This design was run with modified .lib files in place of the original ASAP7 PDK's. Gate delays, capacitances and power were changed (see the excerpt below), so these are not the results of the original ASAP7. The PDK's .lef, .gds and wire RC files are unchanged.

`src/rtl/m8088_hold_arbiter.sv`:
```
// Bus-hold arbiter for the m8088: raises HOLD, waits for HOLDA, then grants the bus
// round-robin to one requester at a time with bounded tenure and a guaranteed CPU gap.
module m8088_hold_arbiter #(
  parameter int N_REQ        = 2,
  parameter int MAX_TENURE   = 64,
  parameter int CPU_GAP      = 4,
  parameter int BACK_TO_BACK = 1
) (
  input  logic             CORE_CLK,
  input  logic             RESET,
  input  logic [N_REQ-1:0] req,
  output logic [N_REQ-1:0] gnt,
  output logic             HOLD,
  input  logic             HOLDA,
  output logic             busy,
  output logic             revoked
);

  localparam int PW = (N_REQ > 1) ? $clog2(N_REQ) : 1;
  localparam int TW = $clog2(MAX_TENURE);
  localparam int GW = (CPU_GAP > 1) ? $clog2(CPU_GAP) : 1;
  localparam logic [PW-1:0] RR_INIT  = PW'(N_REQ - 1);
  localparam logic [TW-1:0] TEN_LAST = TW'(MAX_TENURE - 1);
  localparam logic [GW-1:0] GAP_LAST = GW'(CPU_GAP - 1);

  typedef enum logic [2:0] {
    S_IDLE    = 3'd0,
    S_REQ     = 3'd1,
    S_GRANT   = 3'd2,
    S_HANDOFF = 3'd3,
    S_RELEASE = 3'd4,
    S_CPU_RUN = 3'd5
  } state_t;

  state_t           state_r, state_n;
  logic [N_REQ-1:0] gnt_r, gnt_n, gnt_win_s;
  logic             hold_r, hold_n, busy_r, revoked_r, revoked_n;
  logic [PW-1:0]    rr_r, rr_n, win_idx_s, cand_s;
  logic [TW-1:0]    tenure_r, tenure_n;
  logic [GW-1:0]    gap_r, gap_n;
  logic             win_found_s, any_req_s, owner_live_s, other_s, expire_s;

  // Round-robin pick: first requester strictly after the pointer, wrapping.
  always_comb begin
    win_found_s = 1'b0;
    win_idx_s   = rr_r;
    cand_s      = rr_r;
    gnt_win_s   = '0;
    for (int i = 1; i <= N_REQ; i++) begin
      cand_s = PW'((int'(rr_r) + i) % N_REQ);
      if (!win_found_s && req[cand_s]) begin
        win_found_s = 1'b1;
        win_idx_s   = cand_s;
      end else begin
        win_found_s = win_found_s;
      end
    end
    gnt_win_s[win_idx_s] = 1'b1;
  end

  assign any_req_s    = |req;
  assign owner_live_s = |(req & gnt_r);
  assign other_s      = |(req & ~gnt_r);
  assign expire_s     = (tenure_r == TEN_LAST);

  // Next-state and next-output decode.
  always_comb begin
    state_n   = state_r;
    gnt_n     = gnt_r;
    hold_n    = hold_r;
    revoked_n = 1'b0;
    rr_n      = rr_r;
    tenure_n  = tenure_r;
    gap_n     = gap_r;
    case (state_r)
      S_IDLE: begin
        gnt_n  = '0;
        hold_n = 1'b0;
        if (any_req_s) begin
          state_n = S_REQ;
          hold_n  = 1'b1;
        end else begin
          state_n = S_IDLE;
        end
      end
      S_REQ, S_HANDOFF: begin
        hold_n = 1'b1;
        if (HOLDA && win_found_s) begin
          state_n  = S_GRANT;
          gnt_n    = gnt_win_s;
          rr_n     = win_idx_s;
          tenure_n = '0;
        end else if (!any_req_s && (HOLDA || state_r == S_HANDOFF)) begin
          state_n = S_RELEASE;
          hold_n  = 1'b0;
        end else begin
          // HOLD is never withdrawn before the CPU has acknowledged it.
          state_n = S_REQ;
        end
      end
      S_GRANT: begin
        tenure_n = tenure_r + TW'(1);
        if (!HOLDA) begin
          gnt_n   = '0;
          hold_n  = 1'b0;
          state_n = S_RELEASE;
        end else if (!owner_live_s || expire_s) begin
          gnt_n     = '0;
          revoked_n = owner_live_s;
          if ((BACK_TO_BACK != 0) && other_s) begin
            state_n = S_HANDOFF;
          end else begin
            state_n = S_RELEASE;
            hold_n  = 1'b0;
          end
        end else begin
          state_n = S_GRANT;
        end
      end
      S_RELEASE: begin
        hold_n = 1'b0;
        gnt_n  = '0;
        if (!HOLDA) begin
          state_n = S_CPU_RUN;
          gap_n   = '0;
        end else begin
          state_n = S_RELEASE;
        end
      end
      S_CPU_RUN: begin
        hold_n = 1'b0;
        gnt_n  = '0;
        if (gap_r == GAP_LAST) begin
          state_n = S_IDLE;
        end else begin
          gap_n = gap_r + GW'(1);
        end
      end
      default: begin
        state_n = S_IDLE;
        gnt_n   = '0;
        hold_n  = 1'b0;
      end
    endcase
  end

  // State and output registers with synchronous reset.
  always_ff @(posedge CORE_CLK) begin
    if (RESET) begin
      state_r   <= S_IDLE;
      gnt_r     <= '0;
      hold_r    <= 1'b0;
      busy_r    <= 1'b0;
      revoked_r <= 1'b0;
      rr_r      <= RR_INIT;
      tenure_r  <= '0;
      gap_r     <= '0;
    end else begin
      state_r   <= state_n;
      gnt_r     <= gnt_n;
      hold_r    <= hold_n;
      busy_r    <= (state_n != S_IDLE);
      revoked_r <= revoked_n;
      rr_r      <= rr_n;
      tenure_r  <= tenure_n;
      gap_r     <= gap_n;
    end
  end

  assign gnt     = gnt_r;
  assign HOLD    = hold_r;
  assign busy    = busy_r;
  assign revoked = revoked_r;

endmodule
```
`config.mk`:
```
export PLATFORM = asap7
export DESIGN_NAME = m8088_hold_arbiter
export DESIGN_NICKNAME = d
export VERILOG_FILES = /design/src/rtl/m8088_hold_arbiter.sv
export SDC_FILE = /design/constraint.sdc
export NUM_CORES = 1
export LEC_CHECK = 0
export ABC_AREA = 1
export ABC_CLOCK_PERIOD_IN_PS = 290
export BUFFER_PORTS_ARGS = -buffer_cell BUFx2_ASAP7_75t_R
export CAP_MARGIN = 20
export CORE_ASPECT_RATIO = 1.2
export CORE_MARGIN = 1
export CORE_UTILIZATION = 40
export CORNER = TC
export CTS_CLUSTER_DIAMETER = 40
export DETAILED_ROUTE_END_ITERATION = 7
export PLACE_DENSITY = 0.67
export SETUP_SLACK_MARGIN = 50.0
export SLEW_MARGIN = 20
export SYNTH_ARGS = -nofsm -noshare
export SYNTH_HDL_FRONTEND = slang
export SYNTH_SLANG_ARGS = --single-unit
export TC_NLDM_LIB_FILES = /design/modified/asap7sc7p5t_AO_RVT_TT_nldm_211120.lib /design/modified/asap7sc7p5t_INVBUF_RVT_TT_nldm_220122.lib /design/modified/asap7sc7p5t_OA_RVT_TT_nldm_211120.lib /design/modified/asap7sc7p5t_SIMPLE_RVT_TT_nldm_211120.lib /design/modified/asap7sc7p5t_SEQ_RVT_TT_nldm_220123.lib
```
`constraint.sdc`:
```
# times in ps, capacitances in fF
create_clock -name CORE_CLK -period 290 [get_ports CORE_CLK]
set_clock_uncertainty 15 [all_clocks]
set_input_delay 87 -clock CORE_CLK [delete_from_list [all_inputs] [get_ports CORE_CLK]]
set_output_delay 87 -clock CORE_CLK [all_outputs]
set_load 1 [all_outputs]
```
`asap7_excerpts/config.mk`:
```
# From asap7/config.mk (excerpt)
# A value set with ?= is a default, which the design's own settings replace.
export DONT_USE_CELLS          = *x1p*_ASAP7* *xp*_ASAP7*
export DONT_USE_CELLS          += SDF* ICG*
export IO_PLACER_H             ?= M4
export IO_PLACER_V             ?= M5
export MIN_ROUTING_LAYER       ?= M2
export MIN_CLK_ROUTING_LAYER   ?= M4
export MAX_ROUTING_LAYER       ?= M7
```
`asap7_excerpts/tech.lef`:
```
# From asap7/lef/asap7_tech_1x_201209.lef (excerpt)
LAYER M1
  TYPE ROUTING ;
  DIRECTION VERTICAL ;
  PITCH 0.036 ;
  WIDTH 0.018 ;
END M1
LAYER M2
  TYPE ROUTING ;
  DIRECTION HORIZONTAL ;
  WIDTH 0.018 ;
  PITCH 0.045 0.036 ;
END M2
LAYER M3
  TYPE ROUTING ;
  DIRECTION VERTICAL ;
  PITCH 0.036 ;
  WIDTH 0.018 ;
END M3
LAYER M4
  TYPE ROUTING ;
  DIRECTION HORIZONTAL ;
  PITCH 0.048 ;
  WIDTH 0.024 ;
END M4
LAYER M5
  TYPE ROUTING ;
  DIRECTION VERTICAL ;
  PITCH 0.048 ;
  WIDTH 0.024 ;
END M5
LAYER M6
  TYPE ROUTING ;
  DIRECTION HORIZONTAL ;
  PITCH 0.064 ;
  WIDTH 0.032 ;
END M6
LAYER M7
  TYPE ROUTING ;
  DIRECTION VERTICAL ;
  PITCH 0.064 ;
  WIDTH 0.032 ;
  TYPE ROUTING ;
  DIRECTION VERTICAL ;
END M7
# From asap7/lef/asap7sc7p5t_28_R_1x_220121a.lef (excerpt)
SITE asap7sc7p5t
  CLASS CORE ;
  SIZE 0.054 BY 0.270 ;
END asap7sc7p5t
```
`asap7_excerpts/setRC.tcl`:
```
# From asap7/setRC.tcl (excerpt)
# kohm/um and fF/um, for estimates until the routed wires are extracted.
set_layer_rc -layer M2 -resistance 4.62311E-02 -capacitance 1.84542E-01
set_layer_rc -layer M3 -resistance 3.63251E-02 -capacitance 1.53955E-01
set_layer_rc -layer M4 -resistance 2.03083E-02 -capacitance 1.89434E-01
set_layer_rc -layer M5 -resistance 1.93005E-02 -capacitance 1.71593E-01
set_layer_rc -layer M6 -resistance 1.18619E-02 -capacitance 1.76146E-01
set_layer_rc -layer M7 -resistance 1.25311E-02 -capacitance 1.47030E-01
set_wire_rc -signal -resistance 3.23151E-02 -capacitance 1.73323E-01
set_wire_rc -clock -resistance 5.13971E-02 -capacitance 1.44549E-01
```
`asap7_excerpts/modified/cells.lib`:
```
/* modified .lib (not the original values) */
/* Excerpt of the modified library that the flow read. It holds, for a selection of cell families,
   the type with the most instances after synthesis of run 1. Some cells of the worst setup path
   after synthesis of run 1 are included. Delay tables are given for some arcs of that path, cut to
   the rows and columns near its slews and loads. The other tables are samples, cut to their first
   index points. Units and nominal conditions, the same in each file, are given once. Other cells,
   attributes and tables are omitted. */
/* /design/modified/asap7sc7p5t_AO_RVT_TT_nldm_211120.lib (modified) */
library (asap7sc7p5t_AO_RVT_TT_nldm_211120) {
  delay_model : table_lookup;
  capacitive_load_unit (1,ff);
  leakage_power_unit : "1pW";
  time_unit : "1ps";
  voltage_unit : "1V";
  input_threshold_pct_fall : 50;
  input_threshold_pct_rise : 50;
  nom_voltage : 0.7;
  output_threshold_pct_fall : 50;
  output_threshold_pct_rise : 50;
  slew_lower_threshold_pct_fall : 10;
  slew_lower_threshold_pct_rise : 10;
  slew_upper_threshold_pct_fall : 90;
  slew_upper_threshold_pct_rise : 90;
  lu_table_template (delay_template_7x7_x1) {
    variable_1 : input_net_transition;
    variable_2 : total_output_net_capacitance;
  }
  cell (AO21x1_ASAP7_75t_R) {
    area : 0.08748;
    leakage_power () {
      value : 172.293;
    }
    pin (Y) {
      direction : output;
      function : "(A1 * A2) + (B)";
    }
    pin (A1) {
      direction : input;
      capacitance : 0.44482;
    }
    pin (A2) {
      direction : input;
      capacitance : 0.456016;
    }
    pin (B) {
      direction : input;
      capacitance : 0.45659;
    }
  }
  cell (AOI21x1_ASAP7_75t_R) {
    area : 0.11664;
    pin (Y) {
      direction : output;
      function : "(!A1 * !B) + (!A2 * !B)";
      timing () {
        related_pin : "A2";
        timing_sense : negative_unate;
        timing_type : combinational;
        cell_rise (delay_template_7x7_x1) {
          index_1 ("5, 10");
          index_2 ("1.44, 2.88");
          values ( \
            "9.28857, 13.2657", \
            "10.287, 14.2687" \
          );
        }
      }
    }
    pin (A1) {
      direction : input;
      capacitance : 0.890016;
    }
    pin (A2) {
      direction : input;
      capacitance : 0.770631;
    }
    pin (B) {
      direction : input;
      capacitance : 0.907496;
    }
  }
}
/* /design/modified/asap7sc7p5t_INVBUF_RVT_TT_nldm_220122.lib (modified) */
library (asap7sc7p5t_INVBUF_RVT_TT_nldm_211120) {
  lu_table_template (delay_template_7x7_x1) {
    variable_1 : input_net_transition;
    variable_2 : total_output_net_capacitance;
  }
  power_lut_template (power_template_7x7_x1) {
    variable_1 : input_transition_time;
    variable_2 : total_output_net_capacitance;
  }
  cell (BUFx2_ASAP7_75t_R) {
    area : 0.0729;
    leakage_power () {
      value : 135.062;
    }
    pin (Y) {
      direction : output;
      function : "A";
      timing () {
        related_pin : "A";
        timing_sense : positive_unate;
        timing_type : combinational;
        cell_rise (delay_template_7x7_x1) {
          index_1 ("5, 10, 20");
          index_2 ("1.44, 2.88, 5.76");
          values ( \
            "11.3118, 13.5265, 17.5174", \
            "12.4992, 14.6674, 18.7314", \
            "14.6571, 16.8399, 20.8132" \
          );
        }
      }
    }
    pin (A) {
      direction : input;
      capacitance : 0.566336;
    }
  }
  cell (INVx1_ASAP7_75t_R) {
    area : 0.04374;
    leakage_power () {
      value : 71.6223;
    }
    pin (Y) {
      direction : output;
      function : "!A";
      timing () {
        related_pin : "A";
        timing_sense : negative_unate;
        timing_type : combinational;
        cell_rise (delay_template_7x7_x1) {
          index_1 ("5, 10, 20");
          index_2 ("1.44, 2.88");
          values ( \
            "5.31428, 8.41077", \
            "6.27259, 9.34897", \
            "8.24504, 11.4289" \
          );
        }
      }
      internal_power () {
        related_pin : "A";
        rise_power (power_template_7x7_x1) {
          index_1 ("5, 10");
          index_2 ("0.72, 1.44");
          values ( \
            "0.0741614, 0.0761018", \
            "0.0709046, 0.0727352" \
          );
        }
      }
    }
    pin (A) {
      direction : input;
      capacitance : 0.489743;
    }
  }
}
/* /design/modified/asap7sc7p5t_OA_RVT_TT_nldm_211120.lib (modified) */
library (asap7sc7p5t_OA_RVT_TT_nldm_211120) {
  lu_table_template (delay_template_7x7_x1) {
    variable_1 : input_net_transition;
    variable_2 : total_output_net_capacitance;
  }
  cell (OAI21x1_ASAP7_75t_R) {
    area : 0.11664;
    leakage_power () {
      value : 156.895;
    }
    pin (Y) {
      direction : output;
      function : "(!A1 * !A2) + (!B)";
      timing () {
        related_pin : "A2";
        timing_sense : negative_unate;
        timing_type : combinational;
        cell_fall (delay_template_7x7_x1) {
          index_1 ("10, 20");
          index_2 ("0.72, 1.44");
          values ( \
            "5.21572, 6.417", \
            "6.33789, 7.69392" \
          );
        }
      }
    }
    pin (A1) {
      direction : input;
      capacitance : 0.978912;
    }
    pin (A2) {
      direction : input;
      capacitance : 0.838197;
    }
    pin (B) {
      direction : input;
      capacitance : 1.10061;
    }
  }
}
/* /design/modified/asap7sc7p5t_SIMPLE_RVT_TT_nldm_211120.lib (modified) */
library (asap7sc7p5t_SIMPLE_RVT_TT_nldm_211120) {
  lu_table_template (delay_template_7x7_x1) {
    variable_1 : input_net_transition;
    variable_2 : total_output_net_capacitance;
  }
  power_lut_template (power_template_7x7_x1) {
    variable_1 : input_transition_time;
    variable_2 : total_output_net_capacitance;
  }
  cell (AND2x2_ASAP7_75t_R) {
    area : 0.08748;
    pin (Y) {
      direction : output;
      function : "(A * B)";
      timing () {
        related_pin : "B";
        timing_sense : positive_unate;
        timing_type : combinational;
        cell_fall (delay_template_7x7_x1) {
          index_1 ("5, 10");
          index_2 ("1.44, 2.88, 5.76");
          values ( \
            "10.2641, 11.9351, 14.796", \
            "11.1769, 12.8571, 15.7164" \
          );
        }
      }
    }
    pin (A) {
      direction : input;
      capacitance : 0.434993;
    }
    pin (B) {
      direction : input;
      capacitance : 0.47369;
    }
  }
  cell (AND3x1_ASAP7_75t_R) {
    area : 0.08748;
    leakage_power () {
      value : 90.684;
    }
    pin (Y) {
      direction : output;
      function : "(A * B * C)";
    }
    pin (A) {
      direction : input;
      capacitance : 0.53078;
    }
    pin (B) {
      direction : input;
      capacitance : 0.497714;
    }
    pin (C) {
      direction : input;
      capacitance : 0.497061;
    }
  }
  cell (NAND2x1_ASAP7_75t_R) {
    area : 0.08748;
    leakage_power () {
      value : 146.889;
    }
    pin (Y) {
      direction : output;
      function : "(!A) + (!B)";
      internal_power () {
        related_pin : "B";
        rise_power (power_template_7x7_x1) {
          index_1 ("5, 10");
          index_2 ("0.72, 1.44");
          values ( \
            "0.108581, 0.1129", \
            "0.10431, 0.107694" \
          );
        }
      }
    }
    pin (A) {
      direction : input;
      capacitance : 0.693128;
    }
    pin (B) {
      direction : input;
      capacitance : 0.693232;
    }
  }
  cell (NAND2x2_ASAP7_75t_R) {
    area : 0.1458;
    pin (Y) {
      direction : output;
      function : "(!A) + (!B)";
      timing () {
        related_pin : "B";
        timing_sense : negative_unate;
        timing_type : combinational;
        cell_rise (delay_template_7x7_x1) {
          index_1 ("5, 10");
          index_2 ("1.44, 2.88");
          values ( \
            "5.81975, 7.9135", \
            "7.0006, 9.07508" \
          );
        }
      }
    }
    pin (A) {
      direction : input;
      capacitance : 1.34543;
    }
    pin (B) {
      direction : input;
      capacitance : 1.42766;
    }
  }
  cell (NOR2x1_ASAP7_75t_R) {
    area : 0.08748;
    leakage_power () {
      value : 75.4978;
    }
    pin (Y) {
      direction : output;
      function : "(!A * !B)";
      timing () {
        related_pin : "A";
        timing_sense : negative_unate;
        timing_type : combinational;
        cell_rise (delay_template_7x7_x1) {
          index_1 ("5, 10");
          index_2 ("0.72, 1.44, 2.88");
          values ( \
            "8.83134, 11.501, 16.7604", \
            "10.2621, 12.9529, 18.2395" \
          );
        }
      }
    }
    pin (A) {
      direction : input;
      capacitance : 0.801088;
    }
    pin (B) {
      direction : input;
      capacitance : 0.813744;
    }
  }
  cell (OR3x1_ASAP7_75t_R) {
    area : 0.08748;
    leakage_power () {
      value : 114.592;
    }
    pin (Y) {
      direction : output;
      function : "(A) + (B) + (C)";
      timing () {
        related_pin : "A";
        timing_sense : positive_unate;
        timing_type : combinational;
        cell_rise (delay_template_7x7_x1) {
          index_1 ("5, 10, 20");
          index_2 ("0.72, 1.44");
          values ( \
            "10.7768, 13.2556", \
            "12.1341, 14.6083", \
            "14.4629, 16.943" \
          );
        }
      }
    }
    pin (A) {
      direction : input;
      capacitance : 0.615169;
    }
    pin (B) {
      direction : input;
      capacitance : 0.575184;
    }
    pin (C) {
      direction : input;
      capacitance : 0.575482;
    }
  }
}
/* /design/modified/asap7sc7p5t_SEQ_RVT_TT_nldm_220123.lib (modified) */
library (asap7sc7p5t_SEQ_RVT_TT_nldm_220123) {
  lu_table_template (delay_template_7x7) {
    variable_1 : input_net_transition;
    variable_2 : total_output_net_capacitance;
  }
  power_lut_template (passive_power_template_7x1) {
    variable_1 : input_transition_time;
  }
  cell (DFFHQNx1_ASAP7_75t_R) {
    area : 0.2916;
    leakage_power () {
      value : 287.171;
    }
    pin (QN) {
      direction : output;
      function : "IQN";
      timing () {
        related_pin : "CLK";
        timing_sense : non_unate;
        timing_type : rising_edge;
        cell_rise (delay_template_7x7) {
          index_1 ("5, 10");
          index_2 ("0.72, 1.44, 2.88");
          values ( \
            "32.3511, 35.7134, 41.1895", \
            "33.5418, 36.9079, 42.3852" \
          );
        }
      }
    }
    pin (CLK) {
      direction : input;
      capacitance : 0.498473;
      internal_power () {
        when : "(!D * !QN)";
        fall_power (passive_power_template_7x1) {
          index_1 ("5, 10, 20");
          values ( \
            "0.441854, 0.439212, 0.43467" \
          );
        }
      }
    }
    pin (D) {
      direction : input;
      capacitance : 0.586763;
    }
    ff (IQN,IQNN) {
      clocked_on : "CLK";
      next_state : "!D";
    }
  }
}
```
(results with the modified .lib)
# [Word-level counts from Yosys, hierarchy flattened]
# Cells that the tools add are included.
[word_totals] output_inout_bits=5 wordCells=92 ff_bits=17 inputBits=5
[classes] reduce_logical=23 muxes=35 n_lt_le_gt_ge=4 n_addsub=4 n_eq_ne=12 bitwise_logic=6
[ops] cell="$mux W3" count=6
[ops] cell="$mux W1" count=17
[ops] cell="$pmux W3 S5" count=1
[ops] cell="$pmux W6 S2" count=1
[ops] cell="$mux W2" count=5
[ops] cell="$pmux W2 S2" count=2
[ops] cell="$reduce_and A2 Y1" count=4
[ops] cell="$reduce_or A2 Y1" count=4
[ops] cell="$add A6 B1 Y6 const B" count=1
[ops] cell="$eq A3 B2 Y1 const B" count=2
[ops] cell="$eq A3 B3 Y1 const B" count=2
[ops] cell="$eq A6 B6 Y1 const B" count=1
[ops] cell="$lt A1 B2 Y1 const B" count=3
[ops] cell="$mux W6" count=1
[ops] cell="$ne A2 B2 Y1 const B" count=3
[ops] cell="$ne A3 B3 Y1 const B" count=2
[ops] cell="$and A2 B2 Y2" count=2
[ops] cell="$logic_and A1 B1 Y1" count=4
[ops] cell="$reduce_bool A2 Y1" count=2
[ops] cell="$reduce_or A4 Y1" count=1
[ops] cell="$eq A3 B1 Y1 const B" count=1
[ops] cell="$logic_not A1 Y1" count=3
[ops] cell="$logic_not A3 Y1" count=1
[ops] cell="$not A1 Y1" count=3
[ops] cell="other kinds (10)" count=12

# [Longest topological paths before layout]
# Gate-level depths: netlist of run 1.
[logic_depth] ltp_word=13 ltp_mapped=9 depth_no_buf=9

# [Worst setup path after synthesis of run 1]
# OpenSTA, ideal clock, no wires.
[synth_path] kind="input-to-reg" start="input req[0]" end="register busy_r, in the netlist busy" path_slack_ps=116.7 path_stages=8 required_ps=265.0 arrival_time_ps=148.4 cell_sequence="INVx1 NAND2x2 AOI21x1 OAI21x1 AND2x2 NAND2x1 OAI21x1 NAND2x2"
[synth_via] elab_chain_len=10
[synth_lines] element="start, declared" line_no="11" source="input logic [N_REQ-1:0] req,"
[synth_lines] element="$mux W1 (not written as such) (2 in series)" line_no="51" source="if (!win_found_s && req[cand_s]) begin"
[synth_lines] element="$mux W1" line_no="51"
[synth_lines] element="$logic_not A1 Y1" line_no="51"
[synth_lines] element="$logic_and A1 B1 Y1" line_no="51"
[synth_lines] element="$mux W1" line_no="51"
[synth_lines] element="$logic_and A1 B1 Y1" line_no="88" source="if (HOLDA && win_found_s) begin"
[synth_lines] element="$mux W3" line_no="88"
[synth_lines] element="$pmux W3 S5 (*)" line_no="75" source="case (state_r)"
[synth_lines] element="$reduce_bool A3 Y1 (*)" line_no="162" source="busy_r <= (state_n != S_IDLE);"
[synth_lines] element="end signal, assigned" line_no="162"
[synth_lines] element="end, declared" line_no="37" source="logic hold_r, hold_n, busy_r, revoked_r, revoked_n;"
# Every way passes the cells marked *; elsewhere a longest branch is shown, timed or not. The select of a mux whose other input is x is not followed.
# A chain may end at the register's enable or synchronous reset.

# [Final worst setup path of run 1]
[layout_path] start="register gnt_r[0], in the netlist gnt[0]" end="output gnt[0]"
[layout_rtl] element="start, declared" line_no="36" source="logic [N_REQ-1:0] gnt_r, gnt_n, gnt_win_s;"
[layout_rtl] element="start signal, assigned" line_no="160" source="gnt_r <= gnt_n;"
[layout_rtl] element="end, declared" line_no="12" source="output logic [N_REQ-1:0] gnt,"
# No word-level cell between the ends.

# [Cells and area after synthesis of run 1, for the excerpt's cell types]
[synth_cell_usage] lib_cell="INVx1" count=32 total_area_um2=1.400
[synth_cell_usage] lib_cell="NAND2x1" count=21 total_area_um2=1.837
[synth_cell_usage] lib_cell="DFFHQNx1" count=17 total_area_um2=4.957
[synth_cell_usage] lib_cell="OAI21x1" count=10 total_area_um2=1.166
[synth_cell_usage] lib_cell="AND3x1" count=8 total_area_um2=0.700
[synth_cell_usage] lib_cell="AO21x1" count=7 total_area_um2=0.612
[synth_cell_usage] lib_cell="AOI21x1" count=5 total_area_um2=0.583
[synth_cell_usage] lib_cell="NOR2x1" count=5 total_area_um2=0.437
[synth_cell_usage] lib_cell="NAND2x2" count=3 total_area_um2=0.437
[synth_cell_usage] lib_cell="AND2x2" count=3 total_area_um2=0.262
[synth_cell_usage] lib_cell="OR3x1" count=1 total_area_um2=0.087
[synth_cell_usage] lib_cell="BUFx2" count=1 total_area_um2=0.073
[synth_cell_usage] lib_cell="types not in the excerpt (12)" count=20 total_area_um2=2.260
[synth_cell_usage] lib_cell="total" count=133 total_area_um2=14.813

# [Slew, load and delay along the worst setup path after synthesis of run 1]
# OpenSTA, ideal clock, no wires.
[synth_launch] kind="input-to-reg" input_arrival_ps=87.0
[synth_path_arcs] lib_cell="INVx1" arc="A -> Y" edges="fall -> rise" input_transition_ps=0.0 fanout=2 output_load_fF=2.27 arc_delay_ps=6.2 t_out_ps=93.2
[synth_path_arcs] lib_cell="NAND2x2" arc="A -> Y" edges="rise -> fall" input_transition_ps=11.8 fanout=4 output_load_fF=2.76 arc_delay_ps=7.5 t_out_ps=100.7
[synth_path_arcs] lib_cell="AOI21x1" arc="A2 -> Y" edges="fall -> rise" input_transition_ps=8.9 fanout=2 output_load_fF=1.59 arc_delay_ps=10.5 t_out_ps=111.2
[synth_path_arcs] lib_cell="OAI21x1" arc="B -> Y" edges="rise -> fall" input_transition_ps=15.3 fanout=1 output_load_fF=0.47 arc_delay_ps=5.9 t_out_ps=117.1
[synth_path_arcs] lib_cell="AND2x2" arc="B -> Y" edges="fall -> fall" input_transition_ps=6.1 fanout=1 output_load_fF=0.67 arc_delay_ps=9.6 t_out_ps=126.7
[synth_path_arcs] lib_cell="NAND2x1" arc="A -> Y" edges="fall -> rise" input_transition_ps=4.1 fanout=2 output_load_fF=1.53 arc_delay_ps=9.1 t_out_ps=135.8
[synth_path_arcs] lib_cell="OAI21x1" arc="A2 -> Y" edges="rise -> fall" input_transition_ps=13.7 fanout=1 output_load_fF=1.43 arc_delay_ps=6.9 t_out_ps=142.6
[synth_path_arcs] lib_cell="NAND2x2" arc="B -> Y" edges="fall -> rise" input_transition_ps=9.9 fanout=1 output_load_fF=0.59 arc_delay_ps=5.7 t_out_ps=148.4
[synth_capture] arrival_time_ps=148.4 required_ps=265.0 path_slack_ps=116.7

(results with the modified .lib)
==> flow_summary.yaml, run 1 <==
run:
  drv_cap: 0
cts:
  clock_latency_ps: 30
  tritoncts_num_sinks: 17
  hold_buffers: 0
  tritoncts: "done"
  postCtsSetupRepairBufs: 0
  cts_resized: 0
  clk_pin_slew_ps: 22
  htree_levels: 1
  ctsRootBufferMaster: "BUFx2"
  cts_max_path_buffers: 2
  cts_buffers: 3
yosys:
  synth_fa_ha_area_share_pct: 0
  yosysWarnings: 1
  synth_area_per_cell_sq_um: 0.111
  yosysSeqAreaShare_pct: 33.5
  synth_cell_types: 24
  synthXorXnorAreaFrac_pct: 0
  synthCells: 133
  synth-simple-area-share_pct: 32.4
  yosys_register_bits: 17
  synth.area.top_cells: "DFFHQNx1 33%, NAND2x1 12%, INVx1 9.4%"
  yosys.area.top_type_share_pct: 33.5
  yosysTopAreaCell: "DFFHQNx1"
  synth_nets: 138
  syn_area_sq_um: 14.8
  synth_compound_area_share_pct: 22.4
  synth_comb_area_leader: "simple AND/OR/NAND/NOR gates"
timing:
  tightest_slew_ps: 55.5
  period_share_pct: 67.7
  hold_violations: 0
  max_freq_ghz: 5.09
  setup_tns_ps: 0
  setup_violations: 0
  slew_viol_final: 0
  rsz0062_at_grt: "false"
  max-slew-margin-rel_pct: 82.7
  fin_crit_ps: 196
final_layout:
  finalNetCount: 151
  nFillCells: 196
  design_area_sq_um: 17.1
  area_growth_pct: 15.4
  final_cell_mix: "32 x INVx1, 21 x NAND2x1, 17 x DFFHQNx1, 12 x BUFx2, 10 x OAI21x1"
  multi_input_area_sq_um: 8.12
  layout_commonest_cell: "INVx1"
  drive_gt1_share_pct: 23.4
  seqCellArea_sq_um: 4.96
  antenna_cells: 0
placed_design:
  portBuffers: 9
  place_area_sq_um: 16.8
  place_congestion: 0.484
  dp_hpwl_um: 190
critical_path:
  endpoint_kind: "primary output"
  r2r-end: "tenure_r[3]"
  arrival_ps: 94
  critPathKind: "reg -> out"
  worstPathRequired_ps: 188
  rrSetupSlack_ps: 138
  start_kind: "flop"
  crit_end: "gnt[0]"
  r2r_cells: 6
  crit_start: "gnt[0]"
  cp_max_fo: 3
  r2r_start: "state_r[0]"
detailed_routing:
  finalWirelength_um: 232
  route.detailed.drc: 0
  initialDrtViolationCount: 5
  vias_per_cell: 5.40
  vias: 1042
  detail_route.wl_per_cell_um: 1.20
  firstDrtPassIters: 2
  drtAntennaViolNets: 0
global_route:
  grt_usage_pct: 4.69
  grt_max_degree: 14
  first_global_vias: 1000
  grt_remaining_overflow: 0
  grt_pass1_wl_um: 393
pwr:
  ir_worst_vdd_uv: 3120
  leakage_nw: 17.5
  p_per_area_mw_per_mm2: 6990
hold_path:
  hold_path.class: "reg -> reg"
die:
  rows: 24
  die-area_sq_um: 65.5
  initial_utilization_pct: 41.5
  coreArea_sq_um: 35.7
  ios: 10
  chipWidth_um: 7.56
  die-height_um: 8.67
status:
  status: "complete, no violations"
-- cell type report --
| type | instances | share of cell area (%) |
|---|---|---|
| well taps | 48 | 8.19 |
| multi-input cells | 79 | 47.5 |
| inverters | 36 | 9.73 |
| clock buffers | 3 | 1.28 |
| repair buffers | 9 | 3.84 |
| flip-flops and latches | 17 | 29.0 |
| clock inverters | 1 | 0.427 |
-- metal layers --
layer / wire (um) / track usage, % / up-vias
M3: 131 / 10.7 / 34
M6: 0 / 0 / 0
M4: 10 / 0.997 / 12
M5: 11 / 2.58 / 0
M1: - / - / 436
M2: 79 / 8.24 / 560
M7: 0 / 0 / -
-- metrics by stage --
step           hold WS, ps  cells  util, %  setup slack (ps)  power (W)
5_1_grt               24.5    193     47.9              89.7   0.000125
2_1_floorplan         20.7    133        -               117  0.0000849
6_report              22.7    193     47.9              93.6   0.000120
3_3_place_gp          22.5    189     47.1              95.4  0.0000905
3_5_place_dp          22.9    189     47.1              95.0  0.0000908
4_1_cts               22.7    193     47.9              93.4   0.000121
-- synthesized netlist by cell type --
library cell,instances
AND2x2,3
AND2x4,2
AND3x1,8
AND3x2,1
AND4x1,1
AND4x2,1
AND5x1,1
AO21x1,7
AOI21x1,5
AOI221x1,1
BUFx2,1
DFFHQNx1,17
INVx1,32
INVx2,2
INVx3,2
NAND2x1,21
NAND2x2,3
NAND3x1,1
NOR2x1,5
NOR2x2,1
OA21x2,6
OAI21x1,10
OAI22x1,1
OR3x1,1
-- flip-flops by register name (all words and copies together), names as in the netlist --
| signal | cells |
|---|---|
| HOLD | 1 |
| busy | 1 |
| gap_r | 2 |
| gnt | 2 |
| revoked | 1 |
| rr_r | 1 |
| state_r | 3 |
| tenure_r | 6 |
-- worst min path at each step --
stage | slack [ps] | depth (start not counted) | start | endpoint
6_report | 23 | 1 | gap_r[1] | gap_r[1]
5_1_grt | 25 | 1 | gap_r[1] | gap_r[1]
4_1_cts | 23 | 1 | gap_r[1] | gap_r[1]
3_5_place_dp | 23 | 1 | gap_r[1] | gap_r[1]
3_3_place_gp | 22 | 1 | gap_r[1] | gap_r[1]
2_1_floorplan | 21 | 1 | gap_r[1] | gap_r[1]
-- power by group --
group / internal [W] / switching (W) / leakage [nW]
Clock: 0.00000745 / 0.0000236 / 0.310
Combinational: 0.00000935 / 0.0000184 / 12.5
Sequential: 0.0000575 / 0.00000324 / 4.69
-- cells by family (layout without fill, tap and decap cells) --
logic type / after synthesis / count (layout)
flip-flops: 17 / 17
AO/OA/AOI/OAI: 30 / 30
AND/OR/NAND/NOR: 49 / 49
buffers and inverters: 37 / 49
-- critical path, cell delays in order, from the launching register on --
cell and delay, ps:
DFFHQNx1 44, INVx1 7, BUFx2 13
(Power assumes the default switching activity.)
==> run 2: changes to the inputs <==
--- a/config.mk
+++ b/config.mk
@@ -5,8 +5,8 @@
 export SDC_FILE = /design/constraint.sdc
 export NUM_CORES = 1
 export LEC_CHECK = 0
-export ABC_AREA = 1
-export ABC_CLOCK_PERIOD_IN_PS = 290
+export ABC_AREA = 0
+export ABC_CLOCK_PERIOD_IN_PS = 155
 export BUFFER_PORTS_ARGS = -buffer_cell BUFx2_ASAP7_75t_R
 export CAP_MARGIN = 20
 export CORE_ASPECT_RATIO = 1.2
@@ -15,7 +15,7 @@
 export CORNER = TC
 export CTS_CLUSTER_DIAMETER = 40
 export DETAILED_ROUTE_END_ITERATION = 7
-export PLACE_DENSITY = 0.67
+export PLACE_DENSITY = 0.7
 export SETUP_SLACK_MARGIN = 50.0
 export SLEW_MARGIN = 20
 export SYNTH_ARGS = -nofsm -noshare
==> constraint.sdc (replaced) <==
# times in ps, capacitances in fF
create_clock -name CORE_CLK -period 155 [get_ports CORE_CLK]
set_clock_uncertainty 15 [all_clocks]
set_input_delay 46.5 -clock CORE_CLK [delete_from_list [all_inputs] [get_ports CORE_CLK]]
set_output_delay 46.5 -clock CORE_CLK [all_outputs]
set_load 1 [all_outputs]
(results with the modified .lib)
==> run 2 against run 1 <==
Compared with the run above: power is 87% higher; the run now ends with negative setup slack unresolved; clock-buffer cell count stayed put; largest power group unchanged; critical path type is now reg -> reg; worst setup slack worse by 99 ps; register-to-register slack worse by 140 ps; via count is 10% higher; sequential power is 79% higher.
==> flow_summary.yaml, run 2 <==
status:
  status: "complete, but fails checks"
  violations: "negative setup slack"
global_route:
  grt_max_degree: 13
  first_global_vias: 1094
  grt_pass1_wl_um: 466
  grt_remaining_overflow: 0
  grt_usage_pct: 6.03
timing:
  max-slew-margin-rel_pct: 86.8
  max_freq_ghz: 6.23
  setup_violations: 5
  setup_tns_ps: -17.0
  period_share_pct: 104
  tightest_slew_ps: 42.2
  whs_ps: 13.0
  finalWorstSetupSlack_ps: -5.63
  rsz0062_at_grt: "true"
  fin_crit_ps: 161
  slew_viol_final: 0
  hold_violations: 0
cts:
  tritoncts_num_sinks: 17
  clock_latency_ps: 29
  htree_levels: 1
  cts_buffers: 3
  cts_max_path_buffers: 2
  tritoncts: "done"
  ctsRootBufferMaster: "BUFx2"
  clk_pin_slew_ps: 20
detailed_routing:
  finalWirelength_um: 271
  detail_route.wl_per_cell_um: 1.38
  route.detailed.drc: 0
  firstDrtPassIters: 3
  vias: 1147
  vias_per_cell: 5.82
  initialDrtViolationCount: 27
  drtAntennaViolNets: 0
yosys:
  synth.area.top_cells: "DFFHQNx1 36%, OR3x1 7.0%, AO21x1 5.7%"
  synth_ff_type: "DFFHQNx1"
  synthTopCellsByCount: "17 x DFFHQNx1, 11 x INVx1, 11 x OR3x1"
  yosysWarnings: 1
  yosys.area.top_type_share_pct: 36.1
  synth.most_common_cell: "DFFHQNx1"
  synth_area_per_cell_sq_um: 0.127
  yosys_register_bits: 17
  yosysSeqAreaShare_pct: 36.1
  synth_nets: 113
  syn_area_sq_um: 13.7
  yosysTopAreaCell: "DFFHQNx1"
  synthCells: 108
  synth_cell_types: 26
  synth-async-reset-ratio_pct: 0
pwr:
  p_sw_w: 0.0000771
  leakage_nw: 22.1
  ir_worst_vdd_uv: 6240
  p_seq_share_pct: 48.9
  power_switching_share_pct: 34.6
  power_w: 0.000223
  internal_power_w: 0.000146
  pwr-share-clk_pct: 24.9
  p_per_area_mw_per_mm2: 11700
  p_comb_share_pct: 26.3
critical_path:
  critical-path-slowest-cell: "DFFHQNx1"
  cp_cell_sequence: "INVx4 > OR3x2 > OR3x1 > OR3x1 > AOI21x1"
  arrival_ps: 167
  cp_max_fo: 3
  worst_path_largest_cell_delay_ps: 44
  crit_top_cell: "OR3x1"
  worstPathRequired_ps: 161
  start_kind: "flop"
  endpoint_kind: "flop"
  critPathKind: "reg -> reg"
final_layout:
  instances_no_fill: 197
  reg.largest.list: "tenure_r x6, state_r x3"
  finalNetCount: 157
  antenna_cells: 0
  final_cell_mix: "34 x BUFx3, 17 x DFFHQNx1, 11 x OR3x1, 9 x INVx1, 9 x AO21x1"
  area_growth_pct: 39.4
  drive_gt1_share_pct: 46.4
  layout_commonest_cell: "BUFx3"
  top_register: "tenure_r"
  largest_register_ffs: 6
run:
  drv_cap: 0
hold_path:
  hold_path.class: "in -> reg"
placed_design:
  place_congestion: 0.473
  dp_hpwl_um: 200
  portBuffers: 9
  pre_cts_ws_ps: -8.61
  place_inst: 183
die:
  rows: 23
  ios: 10
  initial_utilization_pct: 41.7
  die-area_sq_um: 61.8
  die-height_um: 8.42
  coreArea_sq_um: 32.9
  chipWidth_um: 7.35
-- run 2: cell types whose count changed after synthesis, sizes merged, moves of 2 or more --
cell / previous run / this run
AOI211: 0 / 2
OA31: 0 / 2
AO32: 0 / 2
AO22: 0 / 2
INV: 36 / 12
OR3: 1 / 12
AND3: 9 / 7
AO21: 7 / 9
NAND2: 24 / 6
OAI21: 10 / 3
-- run 2: repair_timing --
item / CTS / global route
setup buffers: 5 / 5
endpoints found under the setup margin: 22 / 22
pin swaps: 9 / 8
hold buffers: 0 / 0
gates resized for setup: 13 / 2
-- run 2: final timing paths --
kind | from | end | slack, ps | cells after the start
worst min register to register | gap_r[1] | gap_r[1] | 30 | 2
worst max-delay path | state_r[0] | tenure_r[5] | -6 | 5
worst min-delay path | RESET | tenure_r[0] | 13 | 2
worst max register to register | state_r[0] | tenure_r[5] | -6 | 5
-- run 2: critical path, delay by kind of cell, from the launching register on --
family / cells / cell delay [ps]
compound gates: 1 / 8
simple gates: 3 / 80
buf+inv: 1 / 5
flops: 1 / 44
-- run 2: cell families after synthesis --
logic type      synth area share [%]
simple gates                    26.7
compound gates                  30.3
flops                           36.1
buf+inv                         5.74
xor+xnor                        1.17
-- run 2: area by class of cell --
cell class                      count  area [sq um]
Clock buffer                        3         0.219
Inverter                           12         0.656
Multi-Input combinational cell     77          8.21
Timing Repair Buffer               41          3.70
Fill cell                         165          13.7
Sequential cell                    17          4.96
Clock inverter                      1        0.0437
Tap cell                           46          1.34
-- run 2: power by group through the flow --
stage	Combinational (W)	Clock, W	Sequential (W)
6_report	0.0000585	0.0000554	0.000109
5_1_grt	0.0000618	0.0000598	0.000109
4_1_cts	0.0000551	0.0000554	0.000109
3_5_place_dp	0.0000500	0	0.000113
3_3_place_gp	0.0000498	0	0.000113
2_1_floorplan	0.0000346	0	0.000113
-- run 2: routing by layer --
layer / global-route usage [%] / routed length (um) / up-vias
M1: - / - / 469
M2: 12.6 / 92 / 618
M3: 12.8 / 145 / 50
M4: 1.40 / 24 / 10
M5: 2.37 / 9 / 0
M6: 0 / 0 / 0
M7: 0 / 0 / -
-- run 2: metrics by stage --
step           utilization [%]  area (sq um)
4_1_cts                   56.7          18.6
3_5_place_dp              53.3          17.5
3_3_place_gp              53.3          17.5
6_report                  58.2          19.1
5_1_grt                   58.2          19.1
2_1_floorplan                -          13.8
==> run 3: changes to the inputs <==
--- a/config.mk
+++ b/config.mk
@@ -5,7 +5,7 @@
 export SDC_FILE = /design/constraint.sdc
 export NUM_CORES = 1
 export LEC_CHECK = 0
-export ABC_AREA = 0
+export ABC_AREA = 1
 export ABC_CLOCK_PERIOD_IN_PS = 155
 export BUFFER_PORTS_ARGS = -buffer_cell BUFx2_ASAP7_75t_R
 export CAP_MARGIN = 20
@@ -15,7 +15,7 @@
 export CORNER = TC
 export CTS_CLUSTER_DIAMETER = 40
 export DETAILED_ROUTE_END_ITERATION = 7
-export PLACE_DENSITY = 0.7
+export PLACE_DENSITY = 0.69
 export SETUP_SLACK_MARGIN = 50.0
 export SLEW_MARGIN = 20
 export SYNTH_ARGS = -nofsm -noshare
(results with the modified .lib)
==> run 3 against run 2 <==
Compared with the run above: the flow now finishes without violations; final cell count rose by 7.1%; design area rose by 2.0%; die area rose by 5.9%; worst hold slack improved by 5.2 ps; non-clock buffer count fell by 14; critical path type is now reg -> out.
==> flow_summary.yaml, run 3 (synthesized netlist as in run 1, its figures left out) <==
die:
  initial_utilization_pct: 41.5
  die-height_um: 8.67
  die-area_sq_um: 65.5
  coreArea_sq_um: 35.7
  chipWidth_um: 7.56
  ios: 10
  rows: 24
critical_path:
  r2r_cells: 8
  r2r_start: "state_r[0]"
  worstPathRequired_ps: 94
  r2r-end: "busy"
  endpoint_kind: "primary output"
  start_kind: "flop"
  cp_max_fo: 2
  critPathKind: "reg -> out"
  rrSetupSlack_ps: 12
  arrival_ps: 86
cts:
  cts_buffers: 3
  clk_pin_slew_ps: 21
  htree_levels: 1
  hold_buffers: 0
  tritoncts_num_sinks: 17
  cts_max_path_buffers: 2
  ctsRootBufferMaster: "BUFx2"
  tritoncts: "done"
  clock_latency_ps: 29
final_layout:
  final_core_util_pct: 54.7
  antenna_cells: 0
  layout_commonest_cell: "INVx1"
  instances_no_fill: 211
  nFillCells: 210
  drive_gt1_share_pct: 36.2
  area_growth_pct: 31.7
  reg.largest.list: "tenure_r x6, state_r x3"
  finalNetCount: 169
  final_cell_mix: "30 x INVx1, 21 x BUFx3, 18 x NAND2x1, 17 x DFFHQNx1, 10 x OAI21x1"
  top_register: "tenure_r"
  largest_register_ffs: 6
timing:
  max-slew-margin-rel_pct: 81.7
  fin_crit_ps: 147
  hold_violations: 0
  finalWorstSetupSlack_ps: 7.72
  setup_tns_ps: 0
  slew_viol_final: 0
  max_freq_ghz: 6.79
  rsz0062_at_grt: "true"
  period_share_pct: 95.0
  tightest_slew_ps: 58.7
  setup_violations: 0
detailed_routing:
  initialDrtViolationCount: 26
  drtAntennaViolNets: 0
  finalWirelength_um: 263
  detail_route.wl_per_cell_um: 1.25
  vias: 1109
  vias_per_cell: 5.26
  route.detailed.drc: 0
  firstDrtPassIters: 2
run:
  drv_cap: 0
placed_design:
  dp_hpwl_um: 201
  portBuffers: 9
  place_congestion: 0.482
  pre_cts_ws_ps: -0.240
  place_inst: 193
status:
  status: "complete, no violations"
global_route:
  first_global_vias: 1090
  grt_remaining_overflow: 0
  grt_usage_pct: 5.01
  grt_pass1_wl_um: 433
  grt_max_degree: 14
pwr:
  p_per_area_mw_per_mm2: 12100
  leakage_nw: 22.0
  ir_worst_vdd_uv: 5830
hold_path:
  hold_path.class: "in -> reg"
  min_path_cells: 3
  worstHoldEndpoint: "gnt[1]"
  min-delay-start: "RESET"
-- run 3: cell count changes in the layout (fill, tap and decap cells not counted), sizes merged, moves of 2 or more --
cell / change
INV: +24
OA31: -2
AO21: -2
AO32: -2
AO22: -2
OAI21: +7
AND3: +2
BUF: -14
NAND2: +18
OR3: -11
AOI211: -2
-- run 3: worst max path at each step --
stage / startpoint / end / slack [ps] / cells after the start
after global routing: gnt[1] / gnt[1] / 5 / 2
after CTS: gnt[1] / gnt[1] / 7 / 2
final: gnt[1] / gnt[1] / 8 / 2
after floorplan: state_r[0] / tenure_r[3] / 17 / 6
after detailed placement: req[1] / busy / -0.2 / 9
after global placement: req[1] / busy / 1 / 9
-- run 3: area by class of cell --
type                            instances  area, sq um  area share (%)
Inverter                               36         1.78            9.12
Sequential cell                        17         4.96            25.4
Clock buffer                            3        0.219            1.12
Clock inverter                          1       0.0437           0.224
Multi-Input combinational cell         79         8.69            44.5
Timing Repair Buffer                   27         2.42            12.4
Tap cell                               48         1.40            7.17
-- run 3: repair_timing --
| item | CTS | global route |
|---|---|---|
| setup buffers | 10 | 4 |
| pin swaps | 15 | 7 |
| gates resized for setup | 11 | 2 |
| setup endpoints to repair | 22 | 22 |
-- run 3: report_power, final --
group | total, W | internal (W) | switching, W
registers | 0.000113 | 0.000108 | 0.00000483
logic | 0.0000685 | 0.0000265 | 0.0000419
clock network | 0.0000550 | 0.0000131 | 0.0000419
-- run 3: worst max-delay path: stages (launching register included) --
cell	delay, ps
DFFHQNx1	39
INVx1	7
BUFx3	11
-- run 3: through the flow --
step                      instance area [sq um]  hold slack [ps]  total power (W)
after floorplan                            15.0             20.7         0.000160
after global placement                     17.3             22.0         0.000173
after detailed placement                   17.3             22.9         0.000174
after CTS                                  19.0             18.2         0.000234
after global routing                       19.5             18.8         0.000244
final                                      19.5             18.2         0.000236
-- run 3: routing by layer --
| layer | up-vias | global-route usage, % | wire, um |
|---|---|---|---|
| M7 | - | 0 | 0 |
| M4 | 5 | 0.748 | 16 |
| M1 | 472 | - | - |
| M5 | 0 | 1.95 | 7 |
| M6 | 0 | 0 | 0 |
| M2 | 593 | 9.97 | 94 |
| M3 | 39 | 11.2 | 144 |
